**config.mk**
```make
export PLATFORM = ihp-sg13g2
export DESIGN_NAME = if_stage
export DESIGN_NICKNAME = d
export VERILOG_FILES = /design/src/rtl/rv_fetch_pkg.sv /design/src/rtl/if_skid_buf.sv /design/src/rtl/if_stage.sv
export SDC_FILE = /design/constraint.sdc
export NUM_CORES = 1
export LEC_CHECK = 0
export BUFFER_PORTS_ARGS = -buffer_cell sg13g2_buf_2
export CORE_MARGIN = 20
export CORE_UTILIZATION = 56
export CTS_CLUSTER_DIAMETER = 40
export DETAILED_ROUTE_END_ITERATION = 16
export HOLD_SLACK_MARGIN = 0.06
export PLACE_DENSITY = 0.89
export SLEW_MARGIN = 20
export SYNTH_ARGS = -nofsm -noshare
export SYNTH_HDL_FRONTEND = slang
export SYNTH_SLANG_ARGS = --single-unit
```
**constraint.sdc**
```tcl
create_clock -name clk -period 1.54 [get_ports clk]
set_input_delay 0.077 -clock clk [delete_from_list [all_inputs] [get_ports clk]]
set_output_delay 0.077 -clock clk [all_outputs]
set_load 0.01 [all_outputs]
```
**src/rtl/rv_fetch_pkg.sv**
```systemverilog
// rtl/rv_fetch_pkg.sv - shared types and constants for the instruction-fetch stage
package rv_fetch_pkg;

   localparam logic [31:0] RV_NOP = 32'h0000_0013;

   typedef enum logic [2:0] {
      ST_IDLE  = 3'd0,
      ST_REQ   = 3'd1,
      ST_WAIT  = 3'd2,
      ST_FULL  = 3'd3,
      ST_DRAIN = 3'd4
   } fetch_state_t;

   typedef struct packed {
      logic [31:0] instr;
      logic [31:0] pc;
   } if_payload_t;

   function automatic logic [31:0] pc_plus4(input logic [31:0] p);
      return p + 32'd4;
   endfunction

endpackage

```
**src/rtl/if_skid_buf.sv**
```systemverilog
// rtl/if_skid_buf.sv - one-entry holding register for a fetched {instr, pc} pair
module if_skid_buf
   import rv_fetch_pkg::*;
(
   input  logic        clk,
   input  logic        rst,
   input  logic        load,
   input  logic        clear,
   input  if_payload_t din,
   output logic        valid,
   output if_payload_t dout
);

   // clear wins over load so a flush always discards the held word
   always_ff @(posedge clk) begin
      if (rst || clear) begin
         valid <= 1'b0;
         dout  <= '0;
      end else if (load) begin
         valid <= 1'b1;
         dout  <= din;
      end
   end

endmodule

```
**src/rtl/if_stage.sv**
```systemverilog
// rtl/if_stage.sv - instruction fetch: single outstanding imem request into the IF/ID register
module if_stage
   import rv_fetch_pkg::*;
#(
   parameter logic [31:0] RESET_INSTR = RV_NOP
) (
   input  logic        clk,
   input  logic        rst,
   input  logic [31:0] pc,
   output logic        pc_advance,
   output logic        imem_req,
   output logic [31:0] imem_addr,
   input  logic        imem_rvalid,
   input  logic [31:0] imem_rdata,
   input  logic        id_stall,
   input  logic        flush,
   output logic        id_valid,
   output logic [31:0] id_instr,
   output logic [31:0] id_pc,
   output logic [31:0] id_pc_4
);

   fetch_state_t state, state_next;
   logic         accept_rsp;
   logic         skid_load;
   logic         skid_release;
   logic         skid_valid;
   if_payload_t  skid_din;
   if_payload_t  skid_dout;

   assign imem_addr = {pc[31:2], 2'b00};
   assign skid_din  = {imem_rdata, pc};

   always_ff @(posedge clk) begin
      if (rst) begin
         state <= ST_IDLE;
      end else begin
         state <= state_next;
      end
   end

   always_comb begin
      state_next   = state;
      imem_req     = 1'b0;
      pc_advance   = 1'b0;
      accept_rsp   = 1'b0;
      skid_load    = 1'b0;
      skid_release = 1'b0;
      case (state)
         ST_IDLE: begin
            state_next = ST_REQ;
         end
         ST_REQ: begin
            if (!flush) begin
               imem_req   = 1'b1;
               state_next = ST_WAIT;
            end
         end
         ST_WAIT: begin
            // pc is still the request address here: it only moves on pc_advance
            if (flush) begin
               state_next = imem_rvalid ? ST_REQ : ST_DRAIN;
            end else if (imem_rvalid) begin
               if (!id_stall || !id_valid) begin
                  accept_rsp = 1'b1;
                  pc_advance = 1'b1;
                  state_next = ST_REQ;
               end else begin
                  skid_load  = 1'b1;
                  state_next = ST_FULL;
               end
            end
         end
         ST_FULL: begin
            if (flush || !skid_valid) begin
               state_next = ST_REQ;
            end else if (!id_stall) begin
               skid_release = 1'b1;
               pc_advance   = 1'b1;
               state_next   = ST_REQ;
            end
         end
         ST_DRAIN: begin
            if (imem_rvalid) begin
               state_next = ST_REQ;
            end
         end
         default: begin
            state_next = ST_IDLE;
         end
      endcase
      if (rst) begin
         imem_req     = 1'b0;
         pc_advance   = 1'b0;
         accept_rsp   = 1'b0;
         skid_load    = 1'b0;
         skid_release = 1'b0;
      end
   end

   always_ff @(posedge clk) begin
      if (rst) begin
         id_valid <= 1'b0;
         id_instr <= RESET_INSTR;
         id_pc    <= '0;
         id_pc_4  <= '0;
      end else if (flush) begin
         id_valid <= 1'b0;
         id_instr <= RESET_INSTR;
      end else if (accept_rsp) begin
         id_valid <= 1'b1;
         id_instr <= imem_rdata;
         id_pc    <= pc;
         id_pc_4  <= pc_plus4(pc);
      end else if (skid_release) begin
         id_valid <= 1'b1;
         id_instr <= skid_dout.instr;
         id_pc    <= skid_dout.pc;
         id_pc_4  <= pc_plus4(skid_dout.pc);
      end else if (!id_stall) begin
         id_valid <= 1'b0;
      end
   end

   if_skid_buf u_skid (
      .clk   (clk),
      .rst   (rst),
      .load  (skid_load),
      .clear (flush || skid_release),
      .din   (skid_din),
      .valid (skid_valid),
      .dout  (skid_dout)
   );

endmodule

```
## Word level (Yosys, flattened, before mapping)

Index checks and enable logic that the tools add are counted.

| word-level totals | value |
|---|---|
| bits in registers | 165 |
| input bits | 69 |
| output and inout port bits | 131 |
| word-level logic and storage cells | 69 |

| cells by class | value |
|---|---|
| add/sub/neg operators | 2 |
| equal/unequal tests | 9 |
| mux-type cells | 37 |
| bitwise operators | 1 |
| reductions and logical operators | 12 |

Operators by type and width:

| operator | count |
|---|---|
| two-way mux 32 bit | 6 |
| adder 32 x 3 -> 32 bit (second input constant) | 2 |
| two-way mux 1 bit | 21 |
| two-way mux 3 bit | 7 |
| one-hot mux 3 bit (5 select lines) | 1 |
| == test 3 x 2 -> 1 bit (second input constant) | 2 |
| inequality test 3 bit (second input constant) | 2 |
| logical OR 1 bit | 4 |
| inequality test 2 bit (second input constant) | 2 |
| AND reduction 4 bit | 1 |
| == test 3 x 1 -> 1 bit (second input constant) | 1 |
| == test 3 bit (second input constant) | 1 |
| zero test 1 bit | 3 |
| zero test 3 bit | 1 |
| inequality test 3 x 1 -> 1 bit (second input constant) | 1 |
| two-way mux 2 bit | 1 |
| one-hot mux 1 bit (2 select lines) | 1 |
| AND reduction 2 bit | 1 |
| nonzero test 2 bit | 1 |
| OR reduction 2 bit | 1 |
| inverter 1 bit | 1 |

## Longest topological paths before layout

Gate-level depths: netlist of run 1.

| depth | value |
|---|---|
| depth in word-level cells | 9 |
| mapped depth | 12 |

## Hierarchy

From an unflattened synthesis of run 1, not the netlist that was laid out.

| unflattened totals | value |
|---|---|
| cells, all modules | 1009 |
| area, all modules | 16730.5 µm² |

By module, submodules not included:

| module | instances | cells each | area each (µm²) |
|---|---|---|---|
| if_stage | 1 | 727 | 11212.9 |
| if_skid_buf | 1 | 282 | 5517.6 |

## Worst setup path after synthesis of run 1

Ideal clock, no wire load.

| path | value |
|---|---|
| path kind | flip-flop to flip-flop |
| from | reg state[1] |
| to | reg id_pc_4[29] |
| library setup time | 0.119 ns |
| arrival | 1.311 ns |
| data required time | 1.421 ns |
| path slack | 0.110 ns |
| stages on the path, launching flop included | 12 |
| path buffers | 4 |
| clock period less this slack | 1.430 ns |
| cell sequence | dfrbpq_1 > buf_8 > and2_1 > and4_1 > buf_8 > mux2_1 > buf_8 > and2_1 > buf_8 > nand3_1 > mux2_1 > a21o_1 |

| between the ends | value |
|---|---|
| word-level cells in the longest chain between the ends | 5 |
| elaborated cells on any way between the ends | 9 |

Ends and longest elaborated chain:

| element | line | RTL |
|---|---|---|
| start: declaration | if_stage.sv:23 | `fetch_state_t state, state_next;` |
| start signal: assignment | if_stage.sv:38 | `state <= state_next;` |
| == test 3 x 2 -> 1 bit | if_stage.sv:49 | `case (state)` |
| two-way mux 1 bit | if_stage.sv:49 |  |
| two-way mux 1 bit | if_stage.sv:92 | `if (rst) begin` |
| nonzero test 2 bit (no source line) | - |  |
| AND reduction 2 bit (no source line) | - |  |
| end signal: assignment | if_stage.sv:114 | `id_pc_4 <= pc_plus4(pc);` |
| end signal: assignment | if_stage.sv:119 | `id_pc_4 <= pc_plus4(skid_dout.pc);` |
| end: declaration | if_stage.sv:20 | `output logic [31:0] id_pc_4` |

Several ways; a longest one is shown, not always the timed one.
A chain may end at the register's enable or synchronous reset.

## Worst setup path in the final report of run 1

| path | value |
|---|---|
| from | in imem_rvalid |
| to | reg id_pc_4[25] |

| between the ends | value |
|---|---|
| word-level cells in the longest chain between the ends | 6 |
| elaborated cells on any way between the ends | 7 |

Ends and longest elaborated chain:

| element | line | RTL |
|---|---|---|
| start: declaration | if_stage.sv:13 | `input logic imem_rvalid,` |
| two-way mux 1 bit * | if_stage.sv:63 | `end else if (imem_rvalid) begin` |
| two-way mux 1 bit * | if_stage.sv:61 | `if (flush) begin` |
| two-way mux 1 bit * | if_stage.sv:49 |  |
| two-way mux 1 bit * | if_stage.sv:92 |  |
| nonzero test 2 bit (no source line) | - |  |
| AND reduction 2 bit (no source line) | - |  |

Mark *: on every way between the ends. The rest lies on a longest branch, timed or not.

==> qor.txt, run 1 <==
TAP cells -> 0
yosys warns -> 1
Placed Cells -> 1421
Total Routing Usage GR -> 0.128
count of cell types in the netlist -> 35
FF-to-FF setup slack -> -0.03 ns
register share of total power -> 0.534
design area -> 22200 sq um
Worst Setup SP -> imem_rvalid
Worst R2R Start -> state[0]
Total Routed Length -> 43700 um
vias in the first global route -> 8986
Final WS setup -> -0.0905 ns
synthesis-stage register bit count -> 163
Worst-Skew Late Latency -> 0.37 ns
DP HPWL -> 30200 um
R2R Path End -> id_pc_4[25]
max_slew headroom -> 0.875
clock power share -> 0.421
Post-DRT Antenna Nets -> 0
Port Buf Inserts -> 197
Reg area -> 7990 sq um
top cells by area, synth -> dfrbpq_1, nand2_1, a21oi_1
CTS Buf Count -> 49
GRT Metal2 Usage -> 0.339
Peak VDD IR -> 11.1 mV
Startpoint Class -> input port
footprint of the multi-input gates -> 6910 sq um
P_sw -> 1.72 mW
Final Instance Count excl. Fillers -> 1565
Clock Skew -> 0.00810 ns
Die ar. -> 43700 sq um
violated checks -> fanout limit, setup timing
Die X-Extent -> 209 um
Area Overhead vs Synth -> 38.6%
Pre-antenna DRT Iters -> 5
GRT Max-Usage Layer -> Metal2
TritonCTS sink count -> 163
sequential area share after synthesis -> 0.499
Metal3 Usage GRT -> 0.182
hold depth -> 4
Worst Hold Class -> in2reg
Placement Rows -> 44
mapped cell area -> 16000 sq um
total internal power -> 9.04 mW
pin count of the biggest net entering global routing -> 17
combinational power share -> 0.045
Final Wtd Congestion -> 0.580
cell taking the most area after synthesis -> dfrbpq_1
Syn Area/Cell -> 15.3 sq um
Root Buffer -> buf_8
outcome -> finished, violations left
Initial Util -> 0.572
Max Slew Vio Count -> 0
share of cells above drive strength 1 -> 0.210
Top FF cell, synth -> dfrbpq_1
Fin. Hold Viols -> 0
DRT iter0 DRCs -> 889
Crit. End Element -> flip-flop
core area -> 28000 sq um
WHS Endpoint -> u_skid.dout[0]
H-Tree Level Count -> 5
Post-Syn Instances -> 1047
grt total ovfl -> 0
total design power -> 10.8 mW
f_max -> 613 MHz
Leak -> 552 nW
max-cap viol count -> 0
CP max FO -> 7
switching share of power -> 0.159
RSZ-0062 raised after global routing -> true
Bufs on Longest Clock Path -> 3
Fillers -> 1049
Hold Crit Start -> pc[0]
clock-pin slew on the worst setup and hold paths -> 0.03 ns
first-pass GRT wire length -> 64500 um
initial antenna violation count -> 0
post-placement cell area -> 19100 sq um
vias post-DR -> 9441
Ports -> 200
die height -> 209 um
post-DR wirelength/cell -> 28.0 um
worst reg2reg path depth -> 9
Critical Path RT -> 1.78 ns
type of the worst setup path -> in2reg
# DRC -> 0
TritonCTS clock tree -> built
pins over their fanout limit -> 1
Metal4 global-route usage -> 0.0106
area fraction of the dominant cell type after synthesis -> 0.499
Fin Hold WS -> 0.271 ns
pwr/cell area -> 485 nW/um^2
nets@finish -> 1633
final setup vio count -> 3
Inserted Diodes -> 0
Tmin final -> 1.63 ns
CP arrival -> 1.87 ns
period utilization -> 1.06
worst slew pin tran -> 0.312 ns
setup TNS -> -0.176 ns
Vias/cell -> 6.03
==> cells in the mapped netlist (4+ instances only) <==
cell / instances
a21oi_1: 89
a221oi_1: 20
and2_1: 33
and3_1: 7
and4_1: 12
buf_1: 92
buf_2: 27
buf_4: 4
buf_8: 5
dfrbpq_1: 163
inv_1: 6
mux2_1: 23
nand2_1: 241
nand2b_1: 5
nand3_1: 54
nand3b_1: 6
nand4_1: 15
nor2_1: 95
nor3_1: 38
o21ai_1: 62
xnor2_1: 14
xor2_1: 13
==> per-layer routing <==
layer	routed length, um	vias to the layer above
Metal5	121	-
Metal4	3910	22
Metal3	17400	568
Metal2	22300	4357
Metal1	-	4494
==> layout by cell type (no fill, tap or decap), types with 6 or more instances in the layout <==
cell type,synthesis,layout
nand2_1,241,239
buf_2,27,230
tiehi,1,163
dfrbpq_1,163,161
buf_1,92,109
nor2_1,95,91
a21oi_1,89,89
dlygate4sd3_1,0,68
o21ai_1,62,62
nand3_1,54,54
buf_8,5,47
nor3_1,38,36
and2_1,33,30
mux2_1,23,21
a221oi_1,20,20
buf_16,1,18
nand4_1,15,15
xnor2_1,14,14
xor2_1,13,13
and4_1,12,11
inv_1,6,9
buf_4,4,9
and3_1,7,7
nand3b_1,6,6
==> stage by stage <==
step                setup slack, ns  utilization
global placement             0.0202        0.682
global route                 -0.143        0.792
detailed placement           -0.164        0.683
floorplan                     0.110            -
finish                      -0.0905        0.792
CTS                          0.0101        0.781
==> critical path, stage by stage <==
cell and delay (ns):
dlygate4sd3_1 0.35, buf_2 0.09, buf_1 0.16, nand2b_1 0.12
nor4_2 0.22, buf_2 0.16, nand3_1 0.10, nand2_1 0.14
nand3b_1 0.19, xor2_1 0.15, o21ai_1 0.10
==> repair_timing <==
action | 4_1_cts | 5_1_grt
setup buffers | 7 | 17
hold endpoints to repair | 127 | 0
hold buffers | 68 | 0
pin swaps | 3 | 10
gates resized for setup | 6 | 37
endpoints found under the setup margin | 63 | 106
==> worst max path at each step <==
stage / cells past startpoint / slack (ns) / endpoint
after floorplan: 11 / 0.11 / id_pc_4[29]
after global placement: 8 / 0.02 / id_pc_4[31]
after detailed placement: 11 / -0.16 / id_instr[6]
after CTS: 10 / 0.01 / id_pc_4[31]
after global routing: 11 / -0.14 / id_pc_4[25]
final: 11 / -0.09 / id_pc_4[25]
==> cell families after synthesis <==
family,Yosys count,share of synthesized area
AND/OR/NAND/NOR,520,0.268
AO/OA/AOI/OAI,175,0.107
flip-flops,163,0.499
buffers and inverters,135,0.0728
XOR/XNOR,27,0.0245
multiplexers,25,0.0285
other,2,0.000906
==> power groups by stage <==
stage | logic (mW) | clock network [mW] | registers [mW]
after floorplan | 0.178 | 0 | 5.79
after global placement | 0.332 | 0 | 5.79
after detailed placement | 0.338 | 0 | 5.79
after CTS | 0.448 | 4.51 | 5.75
after global routing | 0.521 | 4.72 | 5.74
final | 0.482 | 4.53 | 5.75
==> state kept, by name (all words and copies together), names as in the netlist <==
register and count:
id_pc_4 30, state 3, u_skid.valid 1, id_pc 32
id_valid 1, u_skid.dout 64, id_instr 32
==> final cells by class <==
type	count	area share
inverter	6	0.00147
tie	165	0.0540
multi-input combinational	747	0.311
clock buffer	49	0.0678
timing repair buffer	432	0.205
clock inverter	3	0.000736
sequential	163	0.360
Power figures use the tool's default switching activity.
==> inputs of run 2 (changes only) <==
CORE_UTILIZATION = 60   (was 56)
PLACE_DENSITY = 0.94   (was 0.89)
clock period = 2 ns   (was 1.54 ns; I/O delays follow)
==> run 2 against run 1 <==
Net effect:
- the flow finishes with violations (fanout limit)
- sequential power decreased by 23%
- cell count decreased by 4.0%
- total power decreased by 23%
- hold slack improved by 0.012 ns
- clock skew increased by 0.0031 ns
- cell area decreased by 4.0%
- global-route usage increased by 1.0 points
- critical path type is now reg2reg
- critical endpoint is now id_instr[14]
- largest cell class unchanged
==> qor.txt, run 2 (synthesis gave the netlist of run 1 again) <==
max-cap viol count -> 0 (unchanged)
Final Instance Count excl. Fillers -> 1502 (-4.0%)
Placed Cells -> 1381 (-2.8%)
worst reg2reg path depth -> 8 (-1)
die height -> 203 um (-2.7%)
outcome -> finished, violations left
dpl ws -> 0.295 ns (+0.459 ns)
Worst R2R Start -> state[2]
Clock Skew -> 0.0112 ns (+0.00305 ns)
Core Util, Final -> 0.822 (+0.0304)
Fin. Hold Viols -> 0 (unchanged)
Critical Path RT -> 2.25 ns (+0.47 ns)
Vias/cell -> 6.17 (+2.3%)
grt total ovfl -> 0 (unchanged)
share of cells above drive strength 1 -> 0.177 (-0.0325)
pin count of the biggest net entering global routing -> 17 (unchanged)
CTS Buf Count -> 49 (unchanged)
nets@finish -> 1570 (-3.9%)
violated checks -> fanout limit
Leak -> 455 nW (-18%)
Metal4 global-route usage -> 0.00828 (-0.00230)
Metal3 Usage GRT -> 0.193 (+0.0114)
CP peak stage delay -> 0.44 ns (+0.09 ns)
Crit. End Element -> flip-flop
CP arrival -> 2.10 ns (+0.23 ns)
Worst-Skew Late Latency -> 0.38 ns (about the same)
Root Buffer -> buf_8
Fillers -> 927 (-12%)
Final Wtd Congestion -> 0.578 (-0.29%)
Initial Util -> 0.618 (+0.0466)
GRT Metal2 Usage -> 0.372 (+0.0336)
Total Routing Usage GR -> 0.138 (+0.0101)
Total Routed Length -> 43700 um (about the same)
Bufs on Longest Clock Path -> 3 (unchanged)
hold depth -> 2 (-2)
Ports -> 200 (unchanged)
max_slew headroom -> 0.782 (-0.0935)
setup TNS -> 0 ns (+0.176 ns)
most common cell after layout, fill and taps aside -> nand2_1
initial antenna violation count -> 0 (unchanged)
CP max FO -> 8 (+1)
Pre-antenna DRT Iters -> 5 (unchanged)
Area Overhead vs Synth -> 33.0%
GRT Max-Usage Layer -> Metal2
H-Tree Level Count -> 5 (unchanged)
Startpoint Class -> flip-flop
Die ar. -> 41400 sq um (-5.4%)
final setup vio count -> 0 (-3)
Peak VDD IR -> 14.5 mV (+31%)
Tmin final -> 1.85 ns
leading cell types in the layout, fill and taps excluded -> nand2_1, buf_2, dfrbpq_1, tiehi, nor2_1
Hold Crit Start -> id_pc_4[23]
vias post-DR -> 9266 (-1.9%)
Fin Hold WS -> 0.283 ns (+0.0119 ns)
post-DR wirelength/cell -> 29.1 um (+4.2%)
pwr/cell area -> 388 nW/um^2 (-20%)
Die X-Extent -> 203 um (-2.7%)
period utilization -> 0.927
TAP cells -> 0 (unchanged)
core area -> 25900 sq um (-7.5%)
worst slew pin tran -> 0.547 ns (+0.234 ns)
RSZ-0062 raised after global routing -> false
max reg flops -> 64 (unchanged)
PostCTS Resize Cnt -> 0 (-6)
# DRC -> 0 (unchanged)
vias in the first global route -> 8890 (-1.1%)
Worst Setup SP -> state[2]
Largest regs -> u_skid.dout: 64 flops, id_instr: 32 flops, id_pc: 32 flops
f_max -> 539 MHz
critical path's slowest cell -> o21ai_1
Biggest register -> u_skid.dout
Post-DRT Antenna Nets -> 0 (unchanged)
Placement Rows -> 42 (-4.5%)
Worst Hold Class -> reg2reg
Max Slew Vio Count -> 0 (unchanged)
DP HPWL -> 30400 um (+0.68%)
type of the worst setup path -> reg2reg
TritonCTS sink count -> 163 (unchanged)
critical-path cell list -> nor2_1 -> nand4_1 -> o21ai_1 -> buf_2 -> buf_1 -> nand3_1 -> o21ai_1 -> nor2_1
Inserted Diodes -> 0 (unchanged)
clock-pin slew on the worst setup and hold paths -> 0.03 ns (about the same)
pins over their fanout limit -> 1 (unchanged)
Port Buf Inserts -> 197 (unchanged)
first-pass GRT wire length -> 65500 um (+1.6%)
Final WS setup -> 0.145 ns (+0.236 ns)
DRT iter0 DRCs -> 865 (-2.7%)
TritonCTS clock tree -> built
-- run 2: critical path: cells and delay by family (launching register included) --
kind,cells,cell delay [ns]
buffers and inverters,2,0.44
flip-flops,1,0.23
AND/OR/NAND/NOR,4,0.52
AO/OA/AOI/OAI,2,0.53
-- run 2: cell type report --
| class | instances | area [sq um] | area share |
|---|---|---|---|
| repair buffers | 369 | 3720 | 0.175 |
| flip-flops and latches | 163 | 7990 | 0.375 |
| clock buffers | 49 | 1500 | 0.0706 |
| multi-input cells | 747 | 6850 | 0.321 |
| clock inverters | 3 | 16.3 | 0.000766 |
| tie cells | 165 | 1200 | 0.0562 |
| inverters | 6 | 32.7 | 0.00153 |
-- run 2: routing by layer --
layer / up-vias / wire (um)
Metal5: - / 29
Metal3: 610 / 17600
Metal4: 8 / 3850
Metal2: 4285 / 22300
Metal1: 4363 / -
-- run 2: what timing repair did --
item / CTS / global route
setup buffers: 0 / 0
endpoints found under the hold margin: 120 / 0
setup endpoints to repair: 0 / 0
hold buffers: 69 / 0
-- run 2: report_power, final --
group	switching, mW	internal [mW]	total, mW
logic	0.201	0.157	0.358
registers	0.00520	4.42	4.42
clock network	1.11	2.38	3.49
-- run 2: final timing paths --
| check | endpoint | slack (ns) |
|---|---|---|
| setup / recovery | id_instr[14] | 0.15 |
| hold / removal | id_pc_4[23] | 0.28 |
| setup reg to reg | id_instr[14] | 0.15 |
| hold reg to reg | id_pc_4[23] | 0.28 |
-- run 2: per-stage QoR --
step                instance area (sq um)  total power, mW
global placement                    18700             4.71
global route                        21300             8.44
finish                              21300             8.27
detailed placement                  18700             4.71
CTS                                 21300             8.23
floorplan                           17200             4.60
==> inputs of run 3 (changes only) <==
CORE_UTILIZATION = 61   (was 60)
SYNTH_HIERARCHICAL = 1   (was unset)
==> run 3 against run 2 <==
Net effect:
- the flow still finishes with violations (fanout limit)
- die area rose by 2.2%
- sequential cell count did not move
- total power barely moved
- register-to-register slack barely moved
- critical path depth did not move
- hold slack got worse by 0.20 ns
- highest routed layer unchanged
- cell area rose by 2.7%
- clock skew fell by 0.0014 ns
==> qor.txt, run 3 <==
Ports -> 200 (unchanged)
hold depth -> 3 (+1)
design area -> 21900 sq um (+2.7%)
Fin Hold WS -> 0.0795 ns (-0.203 ns)
Peak VDD IR -> 11.2 mV (-23%)
Total Routed Length -> 42800 um (-2.1%)
max-cap viol count -> 0 (unchanged)
Worst-Skew Late Latency -> 0.37 ns (about the same)
sequential area share after synthesis -> 0.477 (-0.0213)
count of cell types in the netlist -> 37 (+5.7%)
Tmin final -> 1.86 ns (+0.00252 ns)
Placement Rows -> 43 (+2.4%)
Buf/Inv on CP -> 2 (unchanged)
switching share of power -> 0.160 (+0.000509)
CP max FO -> 8 (unchanged)
CP peak stage delay -> 0.26 ns (-0.18 ns)
TAP cells -> 0 (unchanged)
post-DR wirelength/cell -> 28.9 um (-0.83%)
RSZ-0062 raised after global routing -> false
Leak -> 488 nW (+7.4%)
Clock Skew -> 0.00979 ns (-0.00136 ns)
Total Routing Usage GR -> 0.133 (-0.00457)
H-Tree Level Count -> 5 (unchanged)
register share of total power -> 0.535 (about the same)
cell taking the most area after synthesis -> dfrbpq_1
first-pass GRT wire length -> 64200 um (-2.1%)
outcome -> finished, violations left
Metal3 routed WL -> 17200 um (-2.4%)
pwr/cell area -> 378 nW/um^2 (-2.7%)
Root Buffer -> buf_8
Metal4 wire length -> 3850 um (-0.13%)
mapped cell area -> 16700 sq um (+4.5%)
type of the worst setup path -> reg2reg
Hold Crit Start -> rst
most common cell after layout, fill and taps aside -> buf_2
Initial Util -> 0.623 (+0.00524)
initial antenna violation count -> 0 (unchanged)
Pre-antenna DRT Iters -> 5 (unchanged)
worst reg2reg path depth -> 8 (unchanged)
Critical Path RT -> 2.24 ns (about the same)
Area Overhead vs Synth -> 30.8%
CTS Buf Count -> 49 (unchanged)
Largest regs -> u_skid/dout: 64 flops, id_instr: 32 flops, id_pc: 32 flops
share of cells above drive strength 1 -> 0.220 (+0.0434)
# DRC -> 0 (unchanged)
vias in the first global route -> 8802 (-0.99%)
Fin. Hold Viols -> 0 (unchanged)
Bufs on Longest Clock Path -> 3 (unchanged)
vias post-DR -> 8986 (-3.0%)
critical path's slowest cell -> dfrbpq_1
max_slew headroom -> 0.833 (+0.0514)
top cells by count, synth -> dfrbpq_1, nor2_1, nand2_1
TritonCTS clock tree -> built
Max Slew Vio Count -> 0 (unchanged)
Final Wtd Congestion -> 0.584 (+0.95%)
TritonCTS sink count -> 163 (unchanged)
Startpoint Class -> flip-flop
Worst Setup SP -> state[1]
Port Buf Inserts -> 197 (unchanged)
setup TNS -> 0 ns (unchanged)
DP HPWL -> 29400 um (-3.1%)
CP arrival -> 2.09 ns (about the same)
grt total ovfl -> 0 (unchanged)
P_sw -> 1.32 mW (+0.29%)
clock power share -> 0.422 (about the same)
Biggest register -> u_skid/dout
total internal power -> 6.95 mW (about the same)
post-placement cell area -> 19300 sq um (+3.3%)
yosys warns -> 4 (+3)
clock-pin slew on the worst setup and hold paths -> 0.03 ns (about the same)
f_max -> 538 MHz (-0.14%)
critical-path cell list -> nand3b_1 -> nor3_2 -> buf_2 -> buf_1 -> mux2_1 -> nor4_2 -> xnor2_1 -> o21ai_1
combinational power share -> 0.042 (about the same)
Inserted Diodes -> 0 (unchanged)
die height -> 206 um (+1.1%)
core area -> 26800 sq um (+3.6%)
PostCTS Resize Cnt -> 0 (unchanged)
Worst R2R Start -> state[1]
nets@finish -> 1551 (-1.2%)
Vias/cell -> 6.06 (-1.8%)
wire length on Metal2 -> 21800 um (-2.2%)
Crit path max-delay family -> simple AND/OR/NAND/NOR gates
Die X-Extent -> 206 um (+1.1%)
Post-DRT Antenna Nets -> 0 (unchanged)
Syn Area/Cell -> 16.6 sq um (+8.4%)
leading cell types in the layout, fill and taps excluded -> buf_2, dfrbpq_1, tiehi
period utilization -> 0.929 (+0.00126)
pins over their fanout limit -> 1 (unchanged)
top cells by area, synth -> dfrbpq_1, mux2_1, nor2_1
final setup vio count -> 0 (unchanged)
Top FF cell, synth -> dfrbpq_1
synthesis-stage register bit count -> 163 (unchanged)
Crit path depth -> 8 (unchanged)
Crit. End Element -> flip-flop
Post-Syn Instances -> 1009 (-3.6%)
max reg flops -> 64 (unchanged)
Worst Hold Class -> in2reg
worst slew pin tran -> 0.418 ns (-0.129 ns)
area fraction of the dominant cell type after synthesis -> 0.477 (-0.0213)
pin count of the biggest net entering global routing -> 17 (unchanged)
Die ar. -> 42300 sq um (+2.2%)
violated checks -> fanout limit
most frequent cell after synthesis -> dfrbpq_1
DRT iter0 DRCs -> 845 (-2.3%)
-- run 3: cell count changes in the layout (fill, tap and decap cells not counted), sizes merged, moves of 17 or more --
cell    before  now
a221oi      20    3
and2        33    9
mux2        25   72
nand2      241  121
nand2b       5   71
nor2        96  128
o21ai       62   30
-- run 3: path summary, 6_finish.rpt --
| kind | slack (ns) | to |
|---|---|---|
| worst min-delay path | 0.08 | state[1] |
| worst max register to register | 0.14 | id_pc_4[18] |
| worst min register to register | 0.30 | id_pc_4[21] |
| worst max-delay path | 0.14 | id_pc_4[18] |
-- run 3: repair_timing --
action | 4_1_cts | 5_1_grt
hold buffers | 67 | 0
endpoints found under the hold margin | 123 | 0
setup buffers | 0 | 0
-- run 3: worst reg2reg max path: stages (launching register included) --
cell,delay [ns]
dfrbpq_1,0.26
nand3b_1,0.21
nor3_2,0.24
buf_2,0.20
buf_1,0.19
mux2_1,0.23
nor4_2,0.15
xnor2_1,0.12
o21ai_1,0.11
-- run 3: logic make-up (layout without fill, tap and decap cells) --
| kind of cell | Yosys count | count (layout) | synth area share |
|---|---|---|---|
| muxes | 72 | 72 | 0.0783 |
| xor gates and xnor gates | 26 | 26 | 0.0226 |
| and+or+nand+nor | 472 | 472 | 0.243 |
| DFF | 163 | 163 | 0.477 |
| other | 3 | 165 | 0.00130 |
| AOI/OAI and AO/OA | 146 | 146 | 0.0982 |
| buffers and inverters | 127 | 439 | 0.0795 |
-- run 3: final cells by class --
cell class | count | area, sq um
sequential | 163 | 7990
fill | 973 | 4950
clock inverter | 3 | 16.3
tie | 165 | 1200
clock buffer | 49 | 1500
multi-input combinational | 716 | 7390
timing repair buffer | 370 | 3700
inverter | 17 | 98.0
-- run 3: power groups by stage --
stage	Sequential [mW]	Combinational [mW]	Clock (mW)
floorplan	4.46	0.149	0
global placement	4.46	0.243	0
detailed placement	4.46	0.249	0
CTS	4.42	0.331	3.48
global route	4.42	0.378	3.65
finish	4.42	0.350	3.49
-- run 3: metrics by stage --
step                power (mW)   util  worst slack [ns]  std cells
floorplan                 4.61      -             0.589       1171
global placement          4.70  0.718             0.348       1364
detailed placement        4.71  0.718             0.263       1364
CTS                       8.24  0.816             0.253       1483
global route              8.45  0.816            0.0726       1483
finish                    8.27  0.816             0.143       1483
-- run 3: metal layers --
layer   share of wire  GRT usage
Metal2           0.51      0.354
Metal3           0.40      0.186
Metal4          0.090     0.0145
Metal5        0.00098          0
